`config.mk`:
```
export PLATFORM = ihp-sg13g2
export DESIGN_NAME = instr_dequeue
export DESIGN_NICKNAME = d
export VERILOG_FILES = /design/src/rtl/dispatch_pkg.sv /design/src/rtl/instr_slot_count.sv /design/src/rtl/instr_dequeue.sv
export SDC_FILE = /design/constraint.sdc
export NUM_CORES = 1
export LEC_CHECK = 0
export BUFFER_PORTS_ARGS = -buffer_cell sg13g2_buf_4
export CAP_MARGIN = 30
export CORE_UTILIZATION = 50
export CTS_CLUSTER_SIZE = 6
export DETAILED_ROUTE_END_ITERATION = 10
export GPL_TIMING_DRIVEN = 0
export PLACE_DENSITY = 0.93
export SYNTH_ARGS = -nofsm -noshare
export SYNTH_HDL_FRONTEND = slang
export SYNTH_SLANG_ARGS = --single-unit
export TNS_END_PERCENT = 1
```
`constraint.sdc`:
```
create_clock -name CLK -period 1.6 [get_ports CLK]
set_input_delay 0 -clock CLK [delete_from_list [all_inputs] [get_ports CLK]]
set_output_delay 0 -clock CLK [all_outputs]
set_load 0.05 [all_outputs]
```
`src/rtl/dispatch_pkg.sv`:
```
// rtl/dispatch_pkg.sv - shared constants, state enum and PC helpers for the instruction dequeue stage
package dispatch_pkg;

  localparam int SLOTS     = 4;
  localparam int ENTRY_W   = 64;
  localparam int INSTR_LSB = 0;
  localparam int INSTR_W   = 32;
  localparam int PC_LSB    = 32;
  localparam int PC_W      = 32;
  localparam int CNT_W     = 3;

  // Queue entries carry PC+4; the dispatched PC is the entry's own address.
  localparam logic [PC_W-1:0] PC_STEP = 32'd4;

  typedef enum logic [1:0] {
    ST_EMPTY = 2'd0,
    ST_HOLD  = 2'd1,
    ST_POP   = 2'd2,
    ST_FLUSH = 2'd3
  } deq_state_e;

  function automatic logic [PC_W-1:0] entry_pc(input logic [ENTRY_W-1:0] entry);
    return entry[PC_LSB +: PC_W] - PC_STEP;
  endfunction

  function automatic logic [INSTR_W-1:0] entry_instr(input logic [ENTRY_W-1:0] entry);
    return entry[INSTR_LSB +: INSTR_W];
  endfunction

endpackage

```
`src/rtl/instr_slot_count.sv`:
```
// rtl/instr_slot_count.sv - contiguous non-empty head count and lane mask from the queue empty flags
module instr_slot_count
  import dispatch_pkg::*;
(
  input  logic [SLOTS-1:0] i_empty,
  output logic [CNT_W-1:0] o_count,
  output logic [SLOTS-1:0] o_mask
);

  logic w_run;

  // Count leading non-empty slots; an unknown empty flag fails the ==0 test and ends the run.
  always_comb begin
    o_count = '0;
    o_mask  = '0;
    w_run   = 1'b1;
    for (int k = 0; k < SLOTS; k++) begin
      if (w_run && (i_empty[k] == 1'b0)) begin
        o_count   = o_count + CNT_W'(1);
        o_mask[k] = 1'b1;
      end else begin
        w_run = 1'b0;
      end
    end
  end

endmodule

```
`src/rtl/instr_dequeue.sv`:
```
// rtl/instr_dequeue.sv - pops up to four queue heads into a held dispatch bundle; INSTR_DEQUEUE_STATS_EN adds stall/dispatch counters
module instr_dequeue
  import dispatch_pkg::*;
#(
  parameter int SLOTS = dispatch_pkg::SLOTS
) (
  input  logic        CLK,
  input  logic        Reset,
  input  logic [63:0] InstrQueueBufOut0,
  input  logic [63:0] InstrQueueBufOut1,
  input  logic [63:0] InstrQueueBufOut2,
  input  logic [63:0] InstrQueueBufOut3,
  input  logic        InstrQueueBufEmpty0,
  input  logic        InstrQueueBufEmpty1,
  input  logic        InstrQueueBufEmpty2,
  input  logic        InstrQueueBufEmpty3,
  input  logic        Flush,
  output logic [1:0]  InstrQueueRE,
  output logic        InstrQueueRCLK,
  output logic        DecValid,
  input  logic        DecReady,
  output logic [3:0]  DecSlotValid,
  output logic [31:0] DecInstr0,
  output logic [31:0] DecInstr1,
  output logic [31:0] DecInstr2,
  output logic [31:0] DecInstr3,
  output logic [31:0] DecPC0,
  output logic [31:0] DecPC1,
  output logic [31:0] DecPC2,
  output logic [31:0] DecPC3
`ifdef INSTR_DEQUEUE_STATS_EN
  ,
  output logic [31:0] StallCycles,
  output logic [31:0] DispatchCount
`endif
);

  logic [ENTRY_W-1:0] w_head [SLOTS];
  logic [SLOTS-1:0]   w_empty;
  logic [CNT_W-1:0]   w_count;
  logic [SLOTS-1:0]   w_mask;
  logic               w_capture;
  logic               w_dispatch;

  deq_state_e         r_state;
  logic               r_valid;
  logic [SLOTS-1:0]   r_slot_valid;
  logic [1:0]         r_re;
  logic               r_rclk;
  logic [INSTR_W-1:0] r_instr [SLOTS];
  logic [PC_W-1:0]    r_pc    [SLOTS];

  assign w_head[0] = InstrQueueBufOut0;
  assign w_head[1] = InstrQueueBufOut1;
  assign w_head[2] = InstrQueueBufOut2;
  assign w_head[3] = InstrQueueBufOut3;
  assign w_empty   = {InstrQueueBufEmpty3, InstrQueueBufEmpty2,
                      InstrQueueBufEmpty1, InstrQueueBufEmpty0};

  instr_slot_count u_slot_count (
    .i_empty (w_empty),
    .o_count (w_count),
    .o_mask  (w_mask)
  );

  // A new bundle is taken only when nothing is held or the held one is leaving this cycle.
  assign w_capture = ((r_state == ST_EMPTY) || ((r_state == ST_HOLD) && DecReady)) &&
                     (w_count != '0) && !r_rclk && !Flush;

  // The handshake is honoured only in HOLD; the POP cycle is the mandatory pop strobe slot.
  assign w_dispatch = (r_state == ST_HOLD) && DecReady && !Flush;

  // Dequeue FSM with all dispatch and queue-control outputs registered.
  always_ff @(posedge CLK or negedge Reset) begin
    if (!Reset) begin
      r_state      <= ST_EMPTY;
      r_valid      <= 1'b0;
      r_slot_valid <= '0;
      r_re         <= '0;
      r_rclk       <= 1'b0;
      for (int k = 0; k < SLOTS; k++) begin
        r_instr[k] <= '0;
        r_pc[k]    <= '0;
      end
    end else if (Flush) begin
      r_state      <= ST_FLUSH;
      r_valid      <= 1'b0;
      r_slot_valid <= '0;
      r_rclk       <= 1'b0;
    end else if (w_capture) begin
      r_state      <= ST_POP;
      r_valid      <= 1'b1;
      r_slot_valid <= w_mask;
      r_re         <= w_count[1:0] - 2'd1;
      r_rclk       <= 1'b1;
      for (int k = 0; k < SLOTS; k++) begin
        if (w_mask[k]) begin
          r_instr[k] <= entry_instr(w_head[k]);
          r_pc[k]    <= entry_pc(w_head[k]);
        end else begin
          r_instr[k] <= '0;
          r_pc[k]    <= '0;
        end
      end
    end else begin
      case (r_state)
        ST_POP: begin
          r_rclk  <= 1'b0;
          r_state <= ST_HOLD;
        end
        ST_HOLD: begin
          if (DecReady) begin
            r_state      <= ST_EMPTY;
            r_valid      <= 1'b0;
            r_slot_valid <= '0;
          end
        end
        ST_FLUSH: r_state <= ST_EMPTY;
        default:  r_state <= ST_EMPTY;
      endcase
    end
  end

  assign InstrQueueRE   = r_re;
  assign InstrQueueRCLK = r_rclk;
  assign DecValid       = r_valid;
  assign DecSlotValid   = r_slot_valid;
  assign DecInstr0      = r_instr[0];
  assign DecInstr1      = r_instr[1];
  assign DecInstr2      = r_instr[2];
  assign DecInstr3      = r_instr[3];
  assign DecPC0         = r_pc[0];
  assign DecPC1         = r_pc[1];
  assign DecPC2         = r_pc[2];
  assign DecPC3         = r_pc[3];

`ifdef INSTR_DEQUEUE_STATS_EN
  logic [31:0] r_stall;
  logic [31:0] r_disp;
  logic [32:0] w_disp_sum;

  assign w_disp_sum = {1'b0, r_disp} + 33'($countones(r_slot_valid));

  // Saturating stall and dispatched-instruction counters.
  always_ff @(posedge CLK or negedge Reset) begin
    if (!Reset) begin
      r_stall <= '0;
      r_disp  <= '0;
    end else begin
      if (r_valid && !DecReady && (r_stall != '1)) begin
        r_stall <= r_stall + 32'd1;
      end
      if (w_dispatch) begin
        r_disp <= w_disp_sum[32] ? '1 : w_disp_sum[31:0];
      end
    end
  end

  assign StallCycles   = r_stall;
  assign DispatchCount = r_disp;
`else
  // Counters are not built; timing of the dispatch path is unchanged.
`endif

endmodule

```
==> summary.txt, run 1 <==
status -> finished, violations left
failing checks -> setup timing
top post-synthesis cells by area -> dfrbpq_1 (59%), o21ai_1 (6.4%), a22oi_1 (4.1%)
yosys warns -> 1
Post-Syn Nets -> 1461
H-tree depth -> 3
Slew Viols, Final -> 0
Hold EP -> DecPC3[10]$_DFFE_PN0P_
minimum clock period -> 1.79 ns
Pleak -> 832 nW
die area -> 0.0596 mm2
CORE AREA -> 0.0426 mm2
HPWL Detailed -> 57400 um
Metal4 wire len -> 17900 um
die width -> 244 um
CTS buffer count -> 54
Post-Route WL -> 108000 um
Setup WS pre-CTS -> -0.451 ns
peak supply drop -> 7.35 mV
Rel. slew slack -> 82.5%
most frequent cells in the layout -> buf_4 (551), dfrbpq_1 (264), dlygate4sd3_1 (260)
critical path arrival -> 1.93 ns
final layout net count -> 2427
n_diodes -> 0
Metal2 WL -> 46600 um
Post-Syn Area -> 0.0219 mm2
WHS Path Cells -> 4
final cell count without fillers -> 2166
CTS tree -> done
Worst EP required -> 1.75 ns
Mean Syn Cell Area -> 18.3 um2
gr usage total -> 21.7%
sequential fraction of the synthesis area -> 59.4%
vias -> 16.1k
# rows -> 54
Initial Util -> 51.3%
Max-cap violations -> 0
Overflow after GRT -> 0
routability cong. -> 0.633
Netlist cell types -> 29
share of cells above drive strength 1 -> 31.7%
clock latency on the worst-skew pair -> 0.32 ns
PnR Total Power -> 0.0237 W
largest net degree at the start of global routing -> 9
FF-to-FF Start -> r_state[1]$_DFFE_PN0P_
critical path cell sequence -> dlygate4sd3_1 > buf_4 > nor2_1 > nand2_2 > nor2_1 > nand2b_1 > xor2_1 > dlygate4sd3_1 > o21ai_1
class of the worst hold path -> in2reg
area leader, netlist -> dfrbpq_1
number of I/O port buffers -> 523
crit-path max FO -> 8
PD cells -> 629 mW/mm2
clk_skew -> 0.0121 ns
Slowest cell on crit path -> dlygate4sd3_1
Die Ht -> 244 um
initial antenna violation count -> 0
HP Start -> InstrQueueBufOut3[42]
drt first-iter violations -> 2536
clock tree buffer depth -> 3
top cell type's share of synthesized area -> 59.4%
Worst Setup End Kind -> flop
CP peak stage delay -> 0.40 ns
antenna-violating nets left -> 0
vias in the first global route -> 14.9k
final setup margin -> -0.185 ns
DP Cell Count -> 1829
Reg clk slew, reported paths -> 0.03 ns
drt pass-1 iters -> 5
R2R depth -> 10
Final Setup Violations -> 22
global-route wire length before repair -> 140000 um
Reg2Reg Setup Slack -> -0.04 ns
part of the cycle the worst path needs -> 112%
r2r endpoint -> DecInstr3[7]$_DFFE_PN0P_
kind of critical path -> in2reg
# Taps -> 0
Ports -> 528
f_max -> 560 MHz
root buffer selected by CTS -> buf_8
DR WL Metal3 -> 42300 um
clock sinks -> 265
commonest non-fill, non-tap cell in the layout -> buf_4
Mapped Cells -> 1197
vias per inst -> 7.43
#FFs+latches synth -> 265
Layout area overhead -> 71.9%
Slew @ Worst Pin -> 0.440 ns
routed length per instance -> 49.8 um
unrepaired setup endpoints after global routing -> true
crit start category -> primary input
final hold vios -> 0
Post-route DRC -> 0
pins over their fanout limit -> 0
stage by stage:
step / cell area, um2 / hold WS (ns) / util [%] / TNS (ns)
detailed placement: 30200 / 0.167 / 70.9 / -55.83
floorplan: 21900 / 0.0823 / - / 0
CTS: 37000 / 0.000776 / 86.9 / -0.0000129
global route: 37600 / 0.0105 / 88.2 / -1.22
finish: 37600 / 0.00654 / 88.2 / -0.707
global placement: 29400 / 0.164 / 69.1 / -65.83
report_power, final:
group	total, W	internal (W)	switching, W
clock	0.00732	0.00476	0.00256
combinational	0.00541	0.00210	0.00331
sequential	0.0109	0.0103	0.000580
layout make-up:
| cell class | instances | area [um2] |
|---|---|---|
| inverter | 154 | 844 |
| fill | 965 | 5040 |
| timing repair buffer | 910 | 13100 |
| sequential | 265 | 13000 |
| clock inverter | 2 | 16.3 |
| multi-input combinational | 698 | 7550 |
| clock buffer | 57 | 2390 |
| buffer | 80 | 711 |
worst max-delay path: cells and delay by family:
family,cells,cell delay (ns)
and+or+nand+nor,4,0.74
buffers and inverters,3,0.90
AOI/OAI and AO/OA,1,0.17
xor gates and xnor gates,1,0.12
sequential cells by signal (all words and copies together) (netlist names):
register,count
DecInstr3,32
InstrQueueRE,2
DecPC0,32
DecPC3,32
InstrQueueRCLK,1
r_state,2
DecInstr0,32
DecInstr1,32
DecSlotValid,4
DecPC1,32
DecInstr2,32
DecPC2,32
cell families (layout without fill, tap and decap cells):
kind of cell / count (synthesis) / after routing / share of synthesized area (%)
multiplexers: 36 / 36 / 2.99
XOR/XNOR: 85 / 85 / 5.65
AO/OA/AOI/OAI: 262 / 262 / 11.9
flip-flops: 265 / 265 / 59.4
buffers and inverters: 234 / 1203 / 6.78
AND/OR/NAND/NOR: 315 / 315 / 13.3
routing by layer:
metal,GRT usage [%],part of all wire [%],vias to the layer above
Metal1,-,-,6216
Metal2,53.4,43,7770
Metal3,30.4,39,1970
Metal4,5.84,17,135
Metal5,0.189,1.0,-
synthesized netlist by cell type:
master    number
nor2_1        22
a21oi_1        7
buf_8          1
nand3_1       77
inv_1        154
nand2_2        2
nand2_1       75
nor3_2         2
or4_1          8
nor4_2         6
nor3_1        38
buf_1         66
buf_2          9
o21ai_1      154
xnor2_1       43
buf_4          4
and2_1         6
nand4_1        3
mux2_1        36
nor2b_1       14
or2_1          9
dfrbpq_1     265
or3_1          6
xor2_1        42
a21o_1        18
nand2b_1      17
nand3b_1       7
a22oi_1       83
nor4_1        23
worst max path at each step:
stage                                    start                         to  cells after the start  slack (ns)
finish                   InstrQueueBufOut2[38]     DecPC2[10]$_DFFE_PN0P_                      9       -0.19
CTS                     r_state[1]$_DFFE_PN0P_  DecInstr1[23]$_DFFE_PN0P_                      9    -0.00001
global placement                         Reset   DecInstr1[1]$_DFFE_PN0P_                      1       -0.36
global route             InstrQueueBufOut2[38]     DecPC2[10]$_DFFE_PN0P_                      9       -0.17
floorplan           InstrQueueRCLK$_DFFE_PN0P_     DecPC3[25]$_DFFE_PN0P_                     10        0.22
detailed placement      r_state[1]$_DFFE_PN0P_  DecInstr0[30]$_DFFE_PN0P_                      9       -0.45
what timing repair did:
item                                   CTS  global route
pin swaps                                2            18
setup buffers                            1            17
endpoints found under the hold margin  243             0
setup endpoints to repair              229           168
gates resized for setup                 44            78
hold buffers                           260             0
gates cloned                             0             0
(Power assumes the default switching activity.)
==> inputs of run 2 (changes only) <==
- ABC_AREA: not set -> 1
==> summary.txt, run 2 <==
area leader, netlist -> dfrbpq_1
yosys warns -> 1
final cell count without fillers -> 2348
Reg clk slew, reported paths -> 0.03 ns
unrepaired setup endpoints after global routing -> true
number of I/O port buffers -> 527
Overflow after GRT -> 0
routed length per instance -> 47.9 um
# rows -> 55
final setup margin -> -0.391 ns
Mapped Cells -> 1311
global-route wire length before repair -> 144000 um
Main synth FF type -> dfrbpq_1
HPWL Detailed -> 59100 um
die area -> 0.0599 mm2
sequential fraction of the synthesis area -> 59.0%
share of cells above drive strength 1 -> 29.1%
vias per inst -> 7.25
clock tree buffer depth -> 3
status -> finished, violations left
PD cells -> 620 mW/mm2
Die Ht -> 245 um
Layout area overhead -> 74.8%
vias in the first global route -> 15.5k
n_diodes -> 0
crit start category -> primary input
critical path arrival -> 2.18 ns
DP Cell Count -> 1943
clock latency on the worst-skew pair -> 0.33 ns
routability cong. -> 0.607
Area after DPL -> 0.0304 mm2
#FFs+latches synth -> 265
Final Setup Violations -> 74
initial antenna violation count -> 0
minimum clock period -> 1.99 ns
# fillers -> 1023
Rel. slew slack -> 83.1%
clock sinks -> 265
Min Hold Slack -> 0.0490 ns
Mean Syn Cell Area -> 16.8 um2
drt pass-1 iters -> 5
pins over their fanout limit -> 0
peak supply drop -> 8.56 mV
f_max -> 502 MHz
drt first-iter violations -> 2633
antenna-violating nets left -> 0
Post-Route WL -> 112000 um
failing checks -> setup timing
kind of critical path -> in2reg
Setup WS pre-CTS -> -1.17 ns
CORE AREA -> 0.0435 mm2
root buffer selected by CTS -> buf_8
Netlist cell types -> 30
Slew Viols, Final -> 0
crit-path max FO -> 5
Pleak -> 836 nW
Ports -> 528
part of the cycle the worst path needs -> 124%
clk_skew -> 0.00988 ns
gr usage total -> 22.2%
top post-synthesis cells by area -> dfrbpq_1 (59%), o21ai_1 (7.8%), nand2_1 (5.9%)
class of the worst hold path -> in2reg
H-tree depth -> 3
vias -> 17.0k
Post-route DRC -> 0
largest net degree at the start of global routing -> 9
most common cell in the netlist -> dfrbpq_1
final hold vios -> 0
Post-synth top cells -> dfrbpq_1 (265), inv_1 (198), o21ai_1 (188)
top cell type's share of synthesized area -> 59.0%
Worst Setup End Kind -> flop
# Taps -> 0
Slew @ Worst Pin -> 0.425 ns
most frequent cells in the layout -> buf_4 (540), dlygate4sd3_1 (285), dfrbpq_1 (264)
commonest non-fill, non-tap cell in the layout -> buf_4
die width -> 245 um
Post-Syn Area -> 0.0220 mm2
Max-cap violations -> 0
Design Area, Final -> 0.0385 mm2
Post-Syn Nets -> 1575
Worst EP required -> 1.78 ns
CTS buffer count -> 54
Initial Util -> 50.6%
final layout net count -> 2609
CTS tree -> done
run 2: changes by cell type after synthesis, moves of 9 or more:
cell,delta
nand2_1,+103
a22oi_1,-69
a21oi_1,+53
nor2_1,+47
inv_1,+44
o21ai_1,+34
nor3_1,-27
xor2_1,-26
nor4_1,-18
nand3_1,+16
xnor2_1,-13
nor2b_1,-10
buf_1,-9
run 2: cells by family (layout without fill, tap and decap cells):
group                     count (synthesis)  count (layout)  synth area share, %
muxes                                    34              34                 2.80
xor gates and xnor gates                 46              46                 3.03
AOI/OAI and AO/OA                       287             287                 12.4
and+or+nand+nor                         414             414                 15.5
buffers and inverters                   265            1302                 7.26
DFF                                     265             265                 59.0
run 2: worst max-delay path, stage by stage:
cell and delay (ns):
buf_4 0.07, nor2_1 0.10, nand2_2 0.11, nor2_2 0.09, nand2b_2 0.07, nor2_2 0.09, nand2b_2 0.09, nor2_2 0.14
nand3_1 0.17, buf_2 0.15, nor3_2 0.15, nand3_1 0.13, buf_2 0.14, nor2_2 0.13, nand3b_1 0.17, nand2_1 0.10
nand2_1 0.09, nand2_1 0.06, nand2_1 0.10
run 2: worst paths after layout:
kind / start / end / slack [ns] / depth (start not counted)
max: InstrQueueBufOut1[35] / DecPC1[29]$_DFFE_PN0P_ / -0.39 / 19
min: InstrQueueBufOut3[36] / DecPC3[5]$_DFFE_PN0P_ / 0.05 / 5
max reg2reg: r_state[0]$_DFFE_PN0P_ / DecInstr3[22]$_DFFE_PN0P_ / -0.10 / 14
min reg2reg: DecPC3[5]$_DFFE_PN0P_ / DecPC3[5]$_DFFE_PN0P_ / 0.30 / 2
max in group asynchronous: Reset / DecInstr0[19]$_DFFE_PN0P_ / 0.07 / 7
min in group asynchronous: Reset / DecPC0[17]$_DFFE_PN0P_ / 0.29 / 3
run 2: cell type report:
cell class / count / area, um2 / share of cell area (%)
clock buffer: 57 / 2390 / 6.21
clock inverter: 2 / 16.3 / 0.0425
timing repair buffer: 978 / 13900 / 36.0
sequential: 265 / 13000 / 33.8
inverter: 200 / 1100 / 2.87
buffer: 65 / 606 / 1.58
multi-input combinational: 781 / 7510 / 19.5
run 2: power breakdown:
part	internal, W	switching (W)
combinational	0.00214	0.00336
clock	0.00476	0.00264
sequential	0.0103	0.000596
total	0.0172	0.00659
run 2: what timing repair did:
item,CTS,global route
gates resized for setup,61,46
hold endpoints to repair,257,0
pin swaps,4,26
setup buffers,14,49
setup endpoints to repair,194,193
hold buffers,285,0
run 2: through the flow:
| stage | util, % | setup TNS (ns) | total power [W] |
|---|---|---|---|
| 3_5_place_dp | 69.9 | -88.97 | 0.0154 |
| 3_3_place_gp | 68.2 | -119.70 | 0.0152 |
| 4_1_cts | 87.0 | -0.0226 | 0.0229 |
| 6_report | 88.4 | -6.08 | 0.0238 |
| 5_1_grt | 88.4 | -12.73 | 0.0241 |
| 2_1_floorplan | - | 0 | 0.0131 |
run 2: routing by layer:
layer	track usage, %	wire length [um]	up-vias
Metal1	-	-	6543
Metal2	55.5	49200	8211
Metal3	28.8	40800	2169
Metal4	7.92	21800	105
Metal5	0.159	539	-
==> inputs of run 3 (changes only) <==
==> constraint.sdc (replaced) <==
create_clock -name CLK -period 1.6 [get_ports CLK]
set_input_delay 0.16 -clock CLK [delete_from_list [all_inputs] [get_ports CLK]]
set_output_delay 0.16 -clock CLK [all_outputs]
set_load 0.05 [all_outputs]
==> summary.txt, run 3 (same netlist as run 2, synthesis figures left out) <==
CTS tree -> done
vias in the first global route -> 13.1k
PD cells -> 668 mW/mm2
minimum clock period -> 1.78 ns
Max-cap violations -> 0
vias per inst -> 6.75
number of I/O port buffers -> 527
Setup WS pre-CTS -> -1.49 ns
Overflow after GRT -> 0
internal power -> 0.0169 W
HPWL Detailed -> 59000 um
Metal2 WL -> 40200 um
final layout net count -> 2337
Slew @ Worst Pin -> 0.315 ns
Top delay family on crit path -> simple AND/OR/NAND/NOR gates
crit-path max FO -> 3
critical path arrival -> 1.97 ns
peak supply drop -> 14.2 mV
CP peak stage delay -> 0.13 ns
critical path buffer and inverter count -> 9
final hold vios -> 0
clock latency on the worst-skew pair -> 0.32 ns
Die Ht -> 245 um
part of the cycle the worst path needs -> 111%
n_diodes -> 0
routability cong. -> 0.615
global-route wire length before repair -> 115000 um
# rows -> 55
DR WL Metal3 -> 35200 um
class of the worst hold path -> in2reg
H-tree depth -> 3
Reg clk slew, reported paths -> 0.02 ns
critical path cell sequence -> buf_16 > nor2_2 > nand2_2 > nor2_2 > nand2b_2 > nor2_2 > nand2b_2 > nor2_2 > buf_1 > buf_1 > buf_1 > buf_1 > buf_1 > buf_1 > buf_1 > nand2_1 > nor2_2 > inv_1 > nor2_1 > a21oi_1 > o21ai_1 > o21ai_1
largest net degree at the start of global routing -> 9
die area -> 0.0599 mm2
commonest non-fill, non-tap cell in the layout -> buf_4
CP dominant cell by count -> buf_1
antenna-violating nets left -> 0
routed length per instance -> 40.9 um
DP Cell Count -> 1945
gr usage total -> 17.5%
Sequential Power Share -> 47.7%
Initial Util -> 50.6%
unrepaired setup endpoints after global routing -> true
most frequent cells in the layout -> buf_4 (533), dfrbpq_1 (265), inv_1 (197)
Worst Setup End Kind -> flop
Layout area overhead -> 54.4%
switching share of power -> 25.6%
Ports -> 528
Final Setup Violations -> 19
# Taps -> 0
failing checks -> setup timing
Worst EP required -> 1.79 ns
Slowest cell on crit path -> nand2_1
drt first-iter violations -> 1636
kind of critical path -> in2reg
die width -> 245 um
crit start category -> primary input
clock tree buffer depth -> 3
Metal4 wire len -> 9190 um
Post-route DRC -> 0
vias -> 14.0k
Comb power frac -> 21.1%
final setup margin -> -0.183 ns
part of the power in the clock network -> 31.3%
CORE AREA -> 0.0435 mm2
f_max -> 561 MHz
clk_skew -> 0.0134 ns
clock sinks -> 265
share of cells above drive strength 1 -> 33.3%
root buffer selected by CTS -> buf_8
PnR Total Power -> 0.0227 W
final cell count without fillers -> 2076
initial antenna violation count -> 0
Pleak -> 991 nW
Post-Route WL -> 84800 um
Slew Viols, Final -> 0
Rel. slew slack -> 87.4%
Psw -> 0.00582 W
CTS buffer count -> 54
status -> finished, violations left
drt pass-1 iters -> 5
pins over their fanout limit -> 0
run 3: worst min-delay path, cell delays in order:
cell and delay (ns):
buf_4 0.06, nand2_1 0.04, o21ai_1 0.04
run 3: area by class of cell:
type | count | area (um2)
sequential | 265 | 13000
clock buffer | 57 | 2390
fill | 1452 | 9540
inverter | 200 | 1100
buffer | 64 | 579
timing repair buffer | 707 | 9380
clock inverter | 2 | 16.3
multi-input combinational | 781 | 7520
run 3: timing repair:
| action | 4_1_cts | 5_1_grt |
|---|---|---|
| endpoints found under the setup margin | 218 | 173 |
| gates cloned | 0 | 0 |
| gates resized for setup | 59 | 56 |
| setup buffers | 42 | 31 |
| hold endpoints to repair | 6 | 2 |
| hold buffers | 6 | 2 |
| pin swaps | 12 | 23 |
run 3: metal layers:
layer	track usage, %	share of wire, %
Metal3	25.7	42
Metal5	0	0.30
Metal4	2.81	11
Metal2	43.4	47
run 3: per-stage QoR:
stage	TNS (ns)	hold slack, ns	utilization, %	area [um2]
2_1_floorplan	-0.497	0.242	-	22000
3_3_place_gp	-178.85	0.280	68.2	29700
3_5_place_dp	-121.81	0.283	70.0	30400
4_1_cts	-0.0959	0.00152	76.9	33500
5_1_grt	-3.73	0.000790	78.1	34000
6_report	-1.16	0.0183	78.1	34000
run 3: final timing paths:
path / startpoint / end / slack [ns] / cells after the start
min in group asynchronous: Reset / DecPC2[6]$_DFFE_PN0P_ / 0.28 / 2
worst min-delay path: InstrQueueBufOut3[5] / DecInstr3[5]$_DFFE_PN0P_ / 0.02 / 3
worst min register to register: DecPC3[26]$_DFFE_PN0P_ / DecPC3[26]$_DFFE_PN0P_ / 0.29 / 2
worst max register to register: r_state[1]$_DFFE_PN0P_ / DecPC3[24]$_DFFE_PN0P_ / 0.01 / 16
max in group asynchronous: Reset / DecPC1[22]$_DFFE_PN0P_ / 0.45 / 6
worst max-delay path: InstrQueueBufOut1[34] / DecPC1[14]$_DFFE_PN0P_ / -0.18 / 22
run 3: power groups by stage:
| stage | clock, W | sequential [W] | combinational [W] |
|---|---|---|---|
| 2_1_floorplan | 0 | 0.0124 | 0.000684 |
| 5_1_grt | 0.00728 | 0.0109 | 0.00494 |
| 3_3_place_gp | 0 | 0.0108 | 0.00442 |
| 4_1_cts | 0.00698 | 0.0108 | 0.00468 |
| 6_report | 0.00710 | 0.0108 | 0.00478 |
| 3_5_place_dp | 0 | 0.0108 | 0.00456 |
